## config.mk

```make
export PLATFORM = ihp-sg13g2
export DESIGN_NAME = mc_control_fsm
export DESIGN_NICKNAME = d
export VERILOG_FILES = /design/src/rtl/mc_ctrl_pkg.sv /design/src/rtl/alu_decoder.sv /design/src/rtl/mc_control_fsm.sv
export SDC_FILE = /design/constraint.sdc
export NUM_CORES = 1
export LEC_CHECK = 0
export BUFFER_PORTS_ARGS = -buffer_cell sg13g2_buf_2
export CORE_ASPECT_RATIO = 0.9
export CORE_MARGIN = 17
export CORE_UTILIZATION = 53
export CTS_CLUSTER_DIAMETER = 200
export DETAILED_ROUTE_END_ITERATION = 8
export PLACE_DENSITY = 0.82
export RECOVER_POWER = 50
export SETUP_SLACK_MARGIN = 0.2
export SYNTH_ARGS = -nofsm -noshare
export SYNTH_HDL_FRONTEND = slang
export SYNTH_SLANG_ARGS = --single-unit
```

## constraint.sdc

```tcl
create_clock -name clk -period 1.6 [get_ports clk]
set_input_delay 0.32 -clock clk [delete_from_list [all_inputs] [get_ports clk]]
set_output_delay 0.32 -clock clk [all_outputs]
set_load 0.02 [all_outputs]
```

## src/rtl/mc_ctrl_pkg.sv

```systemverilog
// Shared types and encodings for the multicycle MIPS control unit.
// Imported by the FSM top and the ALU function decoder.
package mc_ctrl_pkg;

    typedef enum logic [3:0] {
        S_FETCH    = 4'd0,
        S_DECODE   = 4'd1,
        S_MEMADR   = 4'd2,
        S_MEMREAD  = 4'd3,
        S_MEMWB    = 4'd4,
        S_MEMWRITE = 4'd5,
        S_EXECUTE  = 4'd6,
        S_ALUWB    = 4'd7,
        S_BRANCH   = 4'd8,
        S_ADDIEXE  = 4'd9,
        S_ADDIWB   = 4'd10,
        S_JUMP     = 4'd11,
        S_TRAP     = 4'd12
    } state_t;

    localparam logic [5:0] OP_RTYPE = 6'b000000;
    localparam logic [5:0] OP_LW    = 6'b100011;
    localparam logic [5:0] OP_SW    = 6'b101011;
    localparam logic [5:0] OP_BEQ   = 6'b000100;
    localparam logic [5:0] OP_BNE   = 6'b000101;
    localparam logic [5:0] OP_ADDI  = 6'b001000;
    localparam logic [5:0] OP_J     = 6'b000010;

    localparam logic [5:0] FN_ADD = 6'b100000;
    localparam logic [5:0] FN_SUB = 6'b100010;
    localparam logic [5:0] FN_AND = 6'b100100;
    localparam logic [5:0] FN_OR  = 6'b100101;
    localparam logic [5:0] FN_SLT = 6'b101010;

    localparam logic [3:0] ALU_AND = 4'b0000;
    localparam logic [3:0] ALU_OR  = 4'b0001;
    localparam logic [3:0] ALU_ADD = 4'b0010;
    localparam logic [3:0] ALU_SUB = 4'b0110;
    localparam logic [3:0] ALU_SLT = 4'b0111;

    localparam logic [1:0] SRCA_PC     = 2'b00;
    localparam logic [1:0] SRCA_REG    = 2'b01;
    localparam logic [1:0] SRCB_REG    = 2'b00;
    localparam logic [1:0] SRCB_FOUR   = 2'b01;
    localparam logic [1:0] SRCB_IMM    = 2'b10;
    localparam logic [1:0] SRCB_IMM_SH = 2'b11;
    localparam logic [1:0] PCSRC_ALU    = 2'b00;
    localparam logic [1:0] PCSRC_ALUOUT = 2'b01;
    localparam logic [1:0] PCSRC_JUMP   = 2'b10;

    // States whose exit back to FETCH completes (retires) an instruction.
    function automatic logic is_terminal(input state_t s);
        return (s == S_MEMWB) || (s == S_MEMWRITE) || (s == S_ALUWB) ||
               (s == S_BRANCH) || (s == S_ADDIWB) || (s == S_JUMP);
    endfunction

endpackage

```

## src/rtl/alu_decoder.sv

```systemverilog
// R-type funct field to ALU operation; valid drops for unsupported functs.
module alu_decoder
    import mc_ctrl_pkg::*;
#(
    parameter int OP_W       = 6,
    parameter int ALU_CTRL_W = 4
) (
    input  logic [OP_W-1:0]       funct,
    output logic [ALU_CTRL_W-1:0] alu_control,
    output logic                  valid
);

    always_comb begin
        alu_control = '0;
        valid       = 1'b1;
        case (funct)
            OP_W'(FN_ADD): alu_control = ALU_CTRL_W'(ALU_ADD);
            OP_W'(FN_SUB): alu_control = ALU_CTRL_W'(ALU_SUB);
            OP_W'(FN_AND): alu_control = ALU_CTRL_W'(ALU_AND);
            OP_W'(FN_OR):  alu_control = ALU_CTRL_W'(ALU_OR);
            OP_W'(FN_SLT): alu_control = ALU_CTRL_W'(ALU_SLT);
            default:       valid       = 1'b0;
        endcase
    end

endmodule

```

## src/rtl/mc_control_fsm.sv

```systemverilog
// Multicycle MIPS control FSM with memory-ready handshake, jump, optional bne,
// sticky illegal-opcode trap and a retired-instruction counter.
//
//  state      | meaning
//  FETCH    0 | read instruction at PC, PC+4 (waits for mem_ready)
//  DECODE   1 | dispatch on opcode, precompute branch target
//  MEMADR   2 | A + sign-extended immediate
//  MEMREAD  3 | load data read (waits for mem_ready)
//  MEMWB    4 | MDR -> rt
//  MEMWRITE 5 | store data write (waits for mem_ready)
//  EXECUTE  6 | R-type ALU operation from funct
//  ALUWB    7 | ALUOut -> rd
//  BRANCH   8 | compare A/B, conditional PC update
//  ADDIEXE  9 | A + sign-extended immediate
//  ADDIWB  10 | ALUOut -> rt
//  JUMP    11 | PC <- jump target
//  TRAP    12 | undecodable instruction, held until reset
module mc_control_fsm
    import mc_ctrl_pkg::*;
#(
    parameter int OP_W       = 6,
    parameter int ALU_CTRL_W = 4,
    parameter int CNT_W      = 32,
    parameter int EN_BNE     = 1
) (
    input  logic                  clk,
    input  logic                  rst,
    input  logic [OP_W-1:0]       op,
    input  logic [OP_W-1:0]       funct,
    input  logic                  mem_ready,
    output logic                  pc_write,
    output logic                  branch,
    output logic                  branch_ne,
    output logic                  iord,
    output logic                  mem_write,
    output logic                  mem_req,
    output logic                  ir_write,
    output logic                  reg_dst,
    output logic                  mem_to_reg,
    output logic                  reg_write,
    output logic [1:0]            alu_src_a,
    output logic [1:0]            alu_src_b,
    output logic [1:0]            pc_src,
    output logic [ALU_CTRL_W-1:0] alu_control,
    output logic                  illegal_op,
    output logic [CNT_W-1:0]      instr_retired,
    output logic [3:0]            state_o
);

    localparam bit BNE_ON = (EN_BNE != 0);

    state_t                state, state_next;
    logic                  op_rtype, op_lw, op_sw, op_beq, op_bne, op_addi, op_j;
    logic [ALU_CTRL_W-1:0] dec_alu_control;
    logic                  dec_valid;

    assign op_rtype = (op == OP_W'(OP_RTYPE));
    assign op_lw    = (op == OP_W'(OP_LW));
    assign op_sw    = (op == OP_W'(OP_SW));
    assign op_beq   = (op == OP_W'(OP_BEQ));
    assign op_bne   = BNE_ON && (op == OP_W'(OP_BNE));
    assign op_addi  = (op == OP_W'(OP_ADDI));
    assign op_j     = (op == OP_W'(OP_J));

    alu_decoder #(
        .OP_W       (OP_W),
        .ALU_CTRL_W (ALU_CTRL_W)
    ) u_alu_dec (
        .funct       (funct),
        .alu_control (dec_alu_control),
        .valid       (dec_valid)
    );

    always_ff @(posedge clk or negedge rst) begin
        if (!rst) state <= S_FETCH;
        else      state <= state_next;
    end

    always_comb begin
        state_next = state;
        case (state)
            S_FETCH:    if (mem_ready) state_next = S_DECODE;
            S_DECODE: begin
                if (op_rtype)              state_next = S_EXECUTE;
                else if (op_lw || op_sw)   state_next = S_MEMADR;
                else if (op_addi)          state_next = S_ADDIEXE;
                else if (op_beq || op_bne) state_next = S_BRANCH;
                else if (op_j)             state_next = S_JUMP;
                else                       state_next = S_TRAP;
            end
            S_MEMADR:   state_next = op_sw ? S_MEMWRITE : S_MEMREAD;
            S_MEMREAD:  if (mem_ready) state_next = S_MEMWB;
            S_MEMWB:    state_next = S_FETCH;
            S_MEMWRITE: if (mem_ready) state_next = S_FETCH;
            S_EXECUTE:  state_next = dec_valid ? S_ALUWB : S_TRAP;
            S_ALUWB:    state_next = S_FETCH;
            S_BRANCH:   state_next = S_FETCH;
            S_ADDIEXE:  state_next = S_ADDIWB;
            S_ADDIWB:   state_next = S_FETCH;
            S_JUMP:     state_next = S_FETCH;
            S_TRAP:     state_next = S_TRAP;
            default:    state_next = S_FETCH;
        endcase
    end

    // Gating on rst keeps FETCH's strobes from leaking out while held in reset.
    always_comb begin
        pc_write    = 1'b0;
        branch      = 1'b0;
        branch_ne   = 1'b0;
        iord        = 1'b0;
        mem_write   = 1'b0;
        mem_req     = 1'b0;
        ir_write    = 1'b0;
        reg_dst     = 1'b0;
        mem_to_reg  = 1'b0;
        reg_write   = 1'b0;
        alu_src_a   = SRCA_PC;
        alu_src_b   = SRCB_REG;
        pc_src      = PCSRC_ALU;
        alu_control = '0;
        if (rst) begin
            case (state)
                S_FETCH: begin
                    mem_req     = 1'b1;
                    alu_src_b   = SRCB_FOUR;
                    alu_control = ALU_CTRL_W'(ALU_ADD);
                    ir_write    = mem_ready;
                    pc_write    = mem_ready;
                end
                S_DECODE: begin
                    alu_src_b   = SRCB_IMM_SH;
                    alu_control = ALU_CTRL_W'(ALU_ADD);
                end
                S_MEMADR, S_ADDIEXE: begin
                    alu_src_a   = SRCA_REG;
                    alu_src_b   = SRCB_IMM;
                    alu_control = ALU_CTRL_W'(ALU_ADD);
                end
                S_MEMREAD: begin
                    mem_req = 1'b1;
                    iord    = 1'b1;
                end
                S_MEMWB: begin
                    mem_to_reg = 1'b1;
                    reg_write  = 1'b1;
                end
                S_MEMWRITE: begin
                    mem_req   = 1'b1;
                    iord      = 1'b1;
                    mem_write = 1'b1;
                end
                S_EXECUTE: begin
                    alu_src_a   = SRCA_REG;
                    alu_control = dec_alu_control;
                end
                S_ALUWB: begin
                    reg_dst   = 1'b1;
                    reg_write = 1'b1;
                end
                S_BRANCH: begin
                    alu_src_a   = SRCA_REG;
                    alu_control = ALU_CTRL_W'(ALU_SUB);
                    pc_src      = PCSRC_ALUOUT;
                    branch      = op_beq;
                    branch_ne   = op_bne;
                end
                S_ADDIWB:   reg_write = 1'b1;
                S_JUMP: begin
                    pc_src   = PCSRC_JUMP;
                    pc_write = 1'b1;
                end
                default: ;
            endcase
        end
    end

    always_ff @(posedge clk or negedge rst) begin
        if (!rst) begin
            illegal_op    <= 1'b0;
            instr_retired <= '0;
        end else begin
            if (state_next == S_TRAP)
                illegal_op <= 1'b1;
            if (is_terminal(state) && (state_next == S_FETCH))
                instr_retired <= instr_retired + CNT_W'(1);
        end
    end

    assign state_o = state;

endmodule

```

==> reports/results.tsv, run 1 <==
stage	metric	value	unit
setup_path	cp_max_fo	6	
detailed_routing	wl	8730	um
cts	cts_tree	done	
setup_path	worstSetupPathType	primary input to output pin	
setup_path	critical_path_buf_inv_count	4	
global_route	grt_use_total	8.22	%
layout	layout_commonest_cell	buf_1	
placed_design	dp_hpwl	6770	um
die	io_pins	72	
setup_path	cpPeakStageDelay	0.14	ns
sta	slew_headroom	90.1	%
detailed_routing	viasPerCell	6.04	
setup_path	cpLargestDelayFamily	buffers and inverters	
placed_design	place.gp.congestion	0.505	
global_route	grt_max_degree	9	
logic_synthesis	synth-warning-count	1	
sta	whs	0.285	ns
sta	tns	0	ns
placed_design	post-place-ws	0.0738	ns
sta	drv_fanout	0	
run	cap_violations	0	
sta	fin_crit_sh	90.8	%
layout	drive_above_1_share	22.8	%
sta	rsz0062_at_grt	true	
detailed_routing	drtPass1Iterations	4	
cts	cts_buffers	9	
cts	clk_latency	0.22	ns
sta	hold_viol	0	
layout	final_util	71.4	%
cts	root_buffer	buf_4	
cts	clockBufferDepth	2	
layout	area_growth	28.0	%
sta	fin_skew	0.00507	ns
detailed_routing	wl_metal2	4750	um
sta	fin_crit	1.45	ns
setup_path	startpoint_type	primary input	
die	initial_utilization	55.8	%
sta	setup_viol	0	
die	die_w	126	um
logic_synthesis	syn_avg_cell_area	15.9	um^2
cts	cts_num_sinks	37	
layout	nNetsFinal	386	
power	power.leakage	158	nW
logic_synthesis	synthesis.area	4060	um^2
power	peakVddDrop	0.0133	V
global_route	grt_first_pass_wirelength	13800	um
detailed_routing	wl_metal4	254	um
die	rows	21	
die	num_tap_cells	0	
sta	tightest_slew	0.249	ns
outcome	status	complete, no violations	
detailed_routing	vias	2246	
detailed_routing	wl_metal3	3730	um
setup_path	crit_top_cell	buf_2	
layout	diodes	0	
logic_synthesis	syn_inst	256	
global_route	grt_pass1_vias	2216	
layout	layout_common_cells	buf_1, buf_2, dfrbpq_1	
cts	ctsHoldBuffers	0	
detailed_routing	drt_iter0_markers	205	
layout	seq_area	1820	um^2
setup_path	arrival	1.13	ns
logic_synthesis	synth_cell_types	31	
die	die-height	117	um
layout	fillCellCount	355	
setup_path	slowest_stage	buf_1	
power	p_total	0.00280	W
hold_path	min_path_type	register to register	
setup_path	cp_data_required_time	1.28	ns
logic_synthesis	ys_ff_latch	37	
cts	cts.clk_slew.worst_paths	0.04	ns
global_route	grt_antenna_before_repair	0	
power	power_density	540	nW/um^2
placed_design	port-buffer-count	69	
logic_synthesis	synthFlopType	dfrbpq_1	
sta	max_freq	0.688	GHz
global_route	overflow	0	
cts	htree_levels	3	
sta	finalWorstSetupSlack	0.147	ns
detailed_routing	ant_nets	0	
setup_path	end_kind	output pin	
die	coreArea	7280	um^2
detailed_routing	wl_per_cell	23.5	um
layout	multiInputGateArea	2190	um^2
setup_path	path_cells	buf_1 > inv_1 > nor2_1 > nand4_1 > buf_2 > o21ai_1 > buf_2	
detailed_routing	drc	0	
die	fp.dieArea	14800	um^2
logic_synthesis	ys_seq_area_share	44.6	%
sta	finalMaxSlewViolations	0	
## final timing paths
check	slack (ns)	depth (start not counted)	end	start
min reg2reg	0.29	1	instr_retired[3]	instr_retired[3]
max	0.15	7	alu_control[2]	rst
max reg2reg	0.17	8	instr_retired[20]	state_o[2]
min	0.29	1	instr_retired[3]	instr_retired[3]
max in group asynchronous	0.48	4	instr_retired[13]	rst
min in group asynchronous	0.62	2	instr_retired[3]	rst
## what timing repair did
| item | in CTS | in global routing |
|---|---|---|
| setup buffers | 8 | 11 |
| endpoints found under the setup margin | 31 | 31 |
| pin swaps | 5 | 16 |
| resized for setup | 20 | 18 |
| cloned | 0 | 0 |
## per-layer routing
layer / GRT usage [%] / part of all wire [%]
Metal2: 21.6 / 54
Metal3: 12.3 / 43
Metal4: 0 / 2.9
Metal5: 0 / 0
## flip-flops by register name, summed over array words and instances (netlist names)
register and count:
state_o 4, instr_retired 32, illegal_op 1
## cell usage after synthesis, types with 3 or more instances
cell	number	share of area (%)
or2_1	5	1.1
inv_1	7	0.94
o21ai_1	10	2.2
xor2_1	11	3.9
dfrbpq_1	37	45
nor2b_1	3	0.67
and3_2	3	0.94
nor4_1	5	1.3
nor3_1	14	3.1
nor2_1	22	3.9
nor4_2	5	2.7
xnor2_1	23	8.2
a21oi_1	9	2.0
nand2_1	21	3.8
and2_1	6	1.3
buf_1	8	1.4
nand2b_1	9	2.0
a22oi_1	3	0.80
nand4_1	21	5.6
and4_1	5	1.8
nand3_1	14	3.1
## report_power, final
part | internal, W | switching, W
combinational | 0.000390 | 0.000523
sequential | 0.00139 | 0.0000917
clock | 0.000211 | 0.000203
total | 0.00199 | 0.000817
## kinds of logic after synthesis
| logic type | after synthesis | synth area share (%) |
|---|---|---|
| other | 1 | 0.179 |
| AO/OA/AOI/OAI | 24 | 5.67 |
| flip-flops | 37 | 44.6 |
| AND/OR/NAND/NOR | 141 | 34.0 |
| buffers and inverters | 19 | 3.35 |
| XOR/XNOR | 34 | 12.1 |
## stage by stage
stage	std cells	cell area, um^2
after floorplan	257	4070
after global placement	341	4790
after detailed placement	341	4790
after CTS	361	5100
after global routing	372	5200
final	372	5200
## worst register-to-register path: stages (launching register included)
cell and delay [ns]:
dfrbpq_1 0.24, nor2b_2 0.16, buf_1 0.08, a22oi_1 0.10, or2_1 0.14, or4_1 0.22, buf_4 0.11, nor4_2 0.14
xor2_1 0.13
## layout make-up
type / instances / area share (%)
flip-flops and latches: 37 / 35.0
multi-input cells: 199 / 42.1
inverters: 8 / 0.873
clock inverters: 3 / 0.314
clock buffers: 9 / 2.51
repair buffers: 114 / 18.9
tie cells: 2 / 0.279
Note: power is estimated with default switching activity, not from simulation.
==> run 2: changes to the inputs <==
--- a/config.mk
+++ b/config.mk
@@ -11,7 +11,7 @@
 export CORE_UTILIZATION = 53
 export CTS_CLUSTER_DIAMETER = 200
 export DETAILED_ROUTE_END_ITERATION = 8
-export PLACE_DENSITY = 0.82
+export PLACE_DENSITY = 0.93
 export RECOVER_POWER = 50
 export SETUP_SLACK_MARGIN = 0.2
 export SYNTH_ARGS = -nofsm -noshare
==> run 2 against run 1 <==
Compared with the run above:
- clock skew barely moved
- total power rose by 3.9%
- core utilization rose by 1.3 points
- design area rose by 1.9%
- sequential cell count did not move
- count of clock-buffer cells in the layout did not move
- clock power rose by 1%
- global-route usage rose by 0.49 points
- hold slack got worse by 0.0078 ns
==> reports/results.tsv, run 2 (synthesis gave the netlist of run 1 again) <==
stage	metric	value	unit	change
outcome	status	complete, no violations		
layout	diodes	0		unchanged
global_route	grt_pass1_vias	2249		+1.5%
setup_path	end_kind	output pin		
die	die-height	117	um	unchanged
cts	cts.clk_slew.worst_paths	0.04	ns	about the same
layout	multiInputGateArea	2210	um^2	+0.83%
layout	fillCellCount	315		-11%
power	p_total	0.00292	W	+3.9%
sta	max_freq	0.696	GHz	+1.1%
cts	clockBufferDepth	2		unchanged
sta	fin_crit_sh	89.8	%	-1.0 points
setup_path	reg2reg_depth	7		-1
placed_design	port-buffer-count	69		unchanged
setup_path	worstSetupPathType	register to output pin		
sta	rsz0062_at_grt	true		
sta	finalMaxSlewViolations	0		unchanged
detailed_routing	wl_metal3	3940	um	+5.8%
setup_path	cp_max_fo	7		+1
die	io_pins	72		unchanged
layout	largest_reg_flops	32		unchanged
cts	root_buffer	buf_4		
setup_path	r2r_end	instr_retired[12]		
layout	area_growth	30.4	%	
detailed_routing	viasPerCell	6.36		+5.3%
global_route	grt_antenna_before_repair	0		unchanged
layout	seq_area	1830	um^2	+0.20%
detailed_routing	wl_metal4	650	um	+160%
die	die_w	126	um	unchanged
detailed_routing	drt_iter0_markers	237		+16%
layout	drive_above_1_share	27.6	%	+4.7 points
setup_path	arrival	1.12	ns	about the same
setup_path	startpoint_type	register		
power	power_density	550	nW/um^2	+2.0%
sta	tns	0	ns	unchanged
die	coreArea	7280	um^2	unchanged
sta	hold_viol	0		unchanged
die	fp.dieArea	14800	um^2	unchanged
sta	slew_headroom	85.7	%	-4.4 points
global_route	grt_first_pass_wirelength	14600	um	+5.6%
global_route	grt_use_total	8.71	%	+0.49 points
die	num_tap_cells	0		unchanged
layout	layout_commonest_cell	buf_1		
detailed_routing	drc	0		unchanged
sta	drv_fanout	0		unchanged
power	peakVddDrop	0.00902	V	-32%
cts	htree_levels	3		unchanged
sta	fin_crit	1.44	ns	-0.0162 ns
detailed_routing	wl_per_cell	25.7	um	+9.4%
detailed_routing	drtPass1Iterations	4		unchanged
setup_path	startpoint	state_o[0]		
setup_path	r2r-start	state_o[2]		
setup_path	cp_data_required_time	1.28	ns	about the same
detailed_routing	ant_nets	0		unchanged
cts	cts_num_sinks	37		unchanged
cts	cts_tree	done		
global_route	grt_max_degree	9		unchanged
detailed_routing	wl_metal2	5080	um	+7.1%
cts	cts_buffers	9		unchanged
detailed_routing	wl	9680	um	+11%
setup_path	endpoint	reg_write		
placed_design	dp_hpwl	6900	um	+2.0%
layout	regMostFlops	instr_retired		
die	rows	21		unchanged
sta	fin_skew	0.00485	ns	-0.000219 ns
die	initial_utilization	55.8	%	unchanged
detailed_routing	vias	2397		+6.7%
sta	setup_viol	0		unchanged
cts	clk_latency	0.22	ns	about the same
run	cap_violations	0		unchanged
placed_design	place.gp.congestion	0.529		+4.7%
layout	layout_common_cells	buf_1, buf_2, dfrbpq_1		
setup_path	rrSetupSlack	0.17	ns	about the same
cts	ctsHoldBuffers	0		unchanged
sta	tightest_slew	0.359	ns	+0.109 ns
global_route	overflow	0		unchanged
power	power.leakage	160	nW	+1.3%
hold_path	min_path_type	register to register		
layout	nNetsFinal	391		+1.3%
## run 2: cell count changes in the layout (fill, tap and decap cells not counted), moves of 3 or more
cell,delta
inv_2,+3
buf_1,-6
inv_1,-3
buf_2,+10
## run 2: critical path: stages, from the launching register on
cell      delay (ns)
dfrbpq_2        0.23
buf_1           0.09
inv_2           0.08
nor2_2          0.15
nor2_1          0.07
a22oi_1         0.11
nor2_1          0.06
buf_2           0.10
## run 2: repair_timing
item                       CTS  global route
resized for setup           20            31
pin swaps                    6            17
setup endpoints to repair   33            37
setup buffers               17            13
## run 2: layer usage
metal / vias to the layer above / global-route usage, % / share of wire (%)
Metal1: 1171 / - / -
Metal2: 1112 / 23.9 / 53
Metal3: 114 / 11.9 / 41
Metal4: 0 / 0.475 / 6.7
Metal5: - / 0 / 0
## run 2: area by class of cell
class                   count  share of cell area (%)
clock inverters             3                   0.308
tie cells                   2                   0.274
flip-flops and latches     37                    34.5
multi-input cells         199                    41.7
repair buffers            119                    19.9
clock buffers               9                    2.47
inverters                   8                   0.959
## run 2: where the power goes
part           internal [W]  switching [W]
Sequential          0.00139      0.0000877
Combinational      0.000427       0.000594
Clock              0.000211       0.000206
## run 2: worst min path at each step
stage                           start                 to  slack [ns]  depth (start not counted)
CTS                 instr_retired[31]  instr_retired[31]        0.28                          1
global placement    instr_retired[31]  instr_retired[31]        0.27                          1
floorplan           instr_retired[31]  instr_retired[31]        0.32                          1
finish              instr_retired[31]  instr_retired[31]        0.28                          1
global route        instr_retired[31]  instr_retired[31]        0.30                          1
detailed placement  instr_retired[31]  instr_retired[31]        0.27                          1
## run 2: stage by stage
step	utilization [%]	instance area (um^2)	hold slack (ns)	worst slack [ns]	instances
floorplan	-	4070	0.316	0.241	257
global placement	65.3	4750	0.268	0.0542	335
detailed placement	65.3	4750	0.267	0.00522	335
CTS	70.1	5100	0.282	0.197	364
global route	72.8	5300	0.298	0.0855	377
finish	72.8	5300	0.278	0.164	377
==> run 3: changes to the inputs <==
--- a/config.mk
+++ b/config.mk
@@ -5,11 +5,13 @@
 export SDC_FILE = /design/constraint.sdc
 export NUM_CORES = 1
 export LEC_CHECK = 0
+export ABC_AREA = 1
 export BUFFER_PORTS_ARGS = -buffer_cell sg13g2_buf_2
 export CORE_ASPECT_RATIO = 0.9
 export CORE_MARGIN = 17
 export CORE_UTILIZATION = 53
 export CTS_CLUSTER_DIAMETER = 200
+export CTS_CLUSTER_SIZE = 6
 export DETAILED_ROUTE_END_ITERATION = 8
 export PLACE_DENSITY = 0.93
 export RECOVER_POWER = 50
==> run 3 against run 2 <==
Compared with the run above:
- the flow now finishes with violations (setup timing)
- sequential share of layout area fell by 3.0 points
- design area increased by 9.6%
- first-iteration DRC count down 27%
- synthesized cell count increased by 5.5%
- maximum frequency down 16%
- sequential power up 4%
- global-route usage grew 1.1 points
- synthesized area decreased by 3.8%
- critical path depth is 9 higher
==> reports/results.tsv, run 3 <==
stage	metric	value	unit	change
setup_path	startpoint_type	register		
layout	largest_reg_flops	32		unchanged
layout	final_area	5800	um^2	+9.6%
power	power.leakage	132	nW	-18%
global_route	overflow	0		unchanged
logic_synthesis	synth_cell_types	30		-3.2%
layout	nNetsFinal	472		+21%
cts	htree_levels	3		unchanged
logic_synthesis	synth.area.top_cells	dfrbpq_1, xnor2_1, nand2_1		
detailed_routing	ant_nets	0		unchanged
logic_synthesis	synth.most_common_cell	inv_1		
setup_path	cp_max_fo	4		-3
setup_path	arrival	1.81	ns	+0.69 ns
cts	ctsHoldBuffers	0		unchanged
logic_synthesis	synthesis.area	3910	um^2	-3.8%
setup_path	end_kind	register		
cts	cts_num_sinks	37		unchanged
detailed_routing	drt_iter0_markers	172		-27%
layout	layout_commonest_cell	buf_1		
global_route	grt_use_total	9.77	%	+1.1 points
layout	fillCellCount	263		-17%
die	coreArea	7130	um^2	-2.1%
outcome	status	finished, violations left		
sta	finalWorstSetupSlack	-0.109	ns	-0.272 ns
die	fp.dieArea	14400	um^2	-2.8%
logic_synthesis	ys_seq_area_share	46.4	%	+1.8 points
logic_synthesis	ys_top_cells_by_count	inv_1, dfrbpq_1, nand2_1		
detailed_routing	wl	11900	um	+23%
sta	finalMaxSlewViolations	0		unchanged
global_route	grt_first_pass_wirelength	15800	um	+8.3%
cts	clk_latency	0.23	ns	about the same
power	power_density	550	nW/um^2	-0.12%
placed_design	port-buffer-count	69		unchanged
sta	fin_crit_sh	107	%	+17 points
layout	drive_above_1_share	35.8	%	+8.2 points
detailed_routing	wl_metal4	1550	um	+140%
logic_synthesis	yosysTopAreaCell	dfrbpq_1		
detailed_routing	wl_metal2	6190	um	+22%
layout	diodes	0		unchanged
cts	clockBufferDepth	2		unchanged
power	peakVddDrop	0.00481	V	-47%
detailed_routing	drtPass1Iterations	4		unchanged
die	rows	21		unchanged
run	cap_violations	0		unchanged
die	initial_utilization	54.8	%	-1.0 points
detailed_routing	wl_per_cell	25.9	um	+0.96%
die	io_pins	72		unchanged
detailed_routing	vias	2753		+15%
sta	drv_fanout	0		unchanged
sta	fin_crit	1.71	ns	+0.272 ns
logic_synthesis	ys_ff_latch	37		unchanged
hold_path	min_path_type	register to register		
sta	whs	0.303	ns	+0.0252 ns
sta	slew_headroom	89.0	%	+3.3 points
sta	tightest_slew	0.275	ns	-0.0839 ns
global_route	grt_pass1_vias	2392		+6.4%
die	die-height	115	um	-1.4%
cts	cts_buffers	9		unchanged
global_route	grt_max_degree	9		unchanged
setup_path	cp_data_required_time	1.70	ns	+0.42 ns
layout	layout_common_cells	buf_1, buf_2, dfrbpq_1		
logic_synthesis	syn_avg_cell_area	14.5	um^2	-8.8%
placed_design	postPlaceCellArea	4790	um^2	+0.84%
logic_synthesis	synthFlopType	dfrbpq_1		
sta	max_freq	0.585	GHz	-16%
die	die_w	124	um	-1.4%
logic_synthesis	synth-warning-count	1		unchanged
logic_synthesis	syn_inst	270		+5.5%
cts	cts_tree	done		
setup_path	worstSetupPathType	register to register		
placed_design	place.gp.congestion	0.496		-6.2%
detailed_routing	viasPerCell	5.97		-6.1%
sta	fin_skew	0.0131	ns	+0.00823 ns
placed_design	dp_hpwl	6810	um	-1.3%
logic_synthesis	synth_top_area_share	46.4	%	+1.8 points
detailed_routing	drc	0		unchanged
outcome	violations	setup timing		
sta	hold_viol	0		unchanged
die	num_tap_cells	0		unchanged
cts	root_buffer	buf_4		
layout	regMostFlops	instr_retired		
sta	setup_viol	14		+14
detailed_routing	wl_metal3	4150	um	+5.2%
sta	rsz0062_at_grt	true		
global_route	grt_antenna_before_repair	0		unchanged
cts	cts.clk_slew.worst_paths	0.05	ns	about the same
layout	area_growth	48.5	%	
-- run 3: cell types whose count changed after synthesis, sizes merged, moves of 4 or more --
| cell | change |
|---|---|
| or2 | -4 |
| and4 | -5 |
| inv | +32 |
| nor2 | +13 |
| nand4 | -10 |
| buf | -6 |
| xor2 | -5 |
| nor4 | -6 |
| o21ai | +8 |
| nor3 | -5 |
| nand2 | +18 |
-- run 3: report_power, final --
| group | internal (W) | switching [W] | total (W) |
|---|---|---|---|
| Sequential | 0.00144 | 0.0000978 | 0.00154 |
| Combinational | 0.000487 | 0.000705 | 0.00119 |
| Clock | 0.000233 | 0.000227 | 0.000460 |
-- run 3: cell families after synthesis --
| kind of cell | after synthesis | synth area share (%) |
|---|---|---|
| flip-flops | 37 | 46.4 |
| XOR/XNOR | 26 | 9.66 |
| AO/OA/AOI/OAI | 29 | 6.97 |
| other | 1 | 0.186 |
| buffers and inverters | 45 | 6.60 |
| AND/OR/NAND/NOR | 132 | 30.2 |
-- run 3: per-stage QoR --
step	TNS (ns)	worst slack [ns]	instances	power (W)	utilization (%)
3_3_place_gp	-0.362	-0.0521	371	0.00231	67.2
5_1_grt	-2.81	-0.198	461	0.00332	81.4
4_1_cts	0	0.0413	435	0.00292	76.0
6_report	-0.742	-0.109	461	0.00319	81.4
3_5_place_dp	-2.10	-0.254	371	0.00234	67.2
2_1_floorplan	-0.0559	-0.0380	271	0.00201	-
-- run 3: per-layer routing --
metal   global-route usage, %  up-vias  share of wire, %
Metal1                      -     1273                 -
Metal2                   27.5     1241                52
Metal3                   13.0      230                35
Metal4                  0.456        9                13
Metal5                      0        -              0.54
-- run 3: cell type report --
class	count	area [um^2]	share of cell area, %
inverters	40	256	4.41
clock buffers	12	152	2.63
tie cells	2	14.5	0.250
repair buffers	180	1540	26.5
flip-flops and latches	37	1830	31.5
clock inverters	3	16.3	0.281
multi-input cells	187	2000	34.4
-- run 3: what timing repair did --
item,CTS,global route
setup endpoints to repair,33,44
endpoints found under the hold margin,0,0
pin swaps,19,30
setup buffers,49,26
gates resized for setup,38,52
-- run 3: path summary, 6_finish.rpt --
kind                                           to  cells past startpoint              start  slack (ns)
worst max-delay path                   illegal_op                     16         state_o[2]       -0.11
worst min-delay path            instr_retired[31]                      1  instr_retired[31]        0.30
worst max register to register         illegal_op                     16         state_o[2]       -0.11
worst min register to register  instr_retired[31]                      1  instr_retired[31]        0.30
max in group asynchronous       instr_retired[31]                      4                rst        0.37
min in group asynchronous        instr_retired[5]                      2                rst        0.64
-- run 3: worst max-delay path: stages, from the launching register on --
cell,delay [ns]
dfrbpq_2,0.23
buf_1,0.09
nand3_1,0.07
nand2_2,0.07
nor4_2,0.16
buf_1,0.11
buf_1,0.07
buf_1,0.08
buf_1,0.08
buf_2,0.07
buf_2,0.07
buf_2,0.07
buf_2,0.07
buf_2,0.07
buf_2,0.07
nand2_2,0.06
a21o_1,0.12
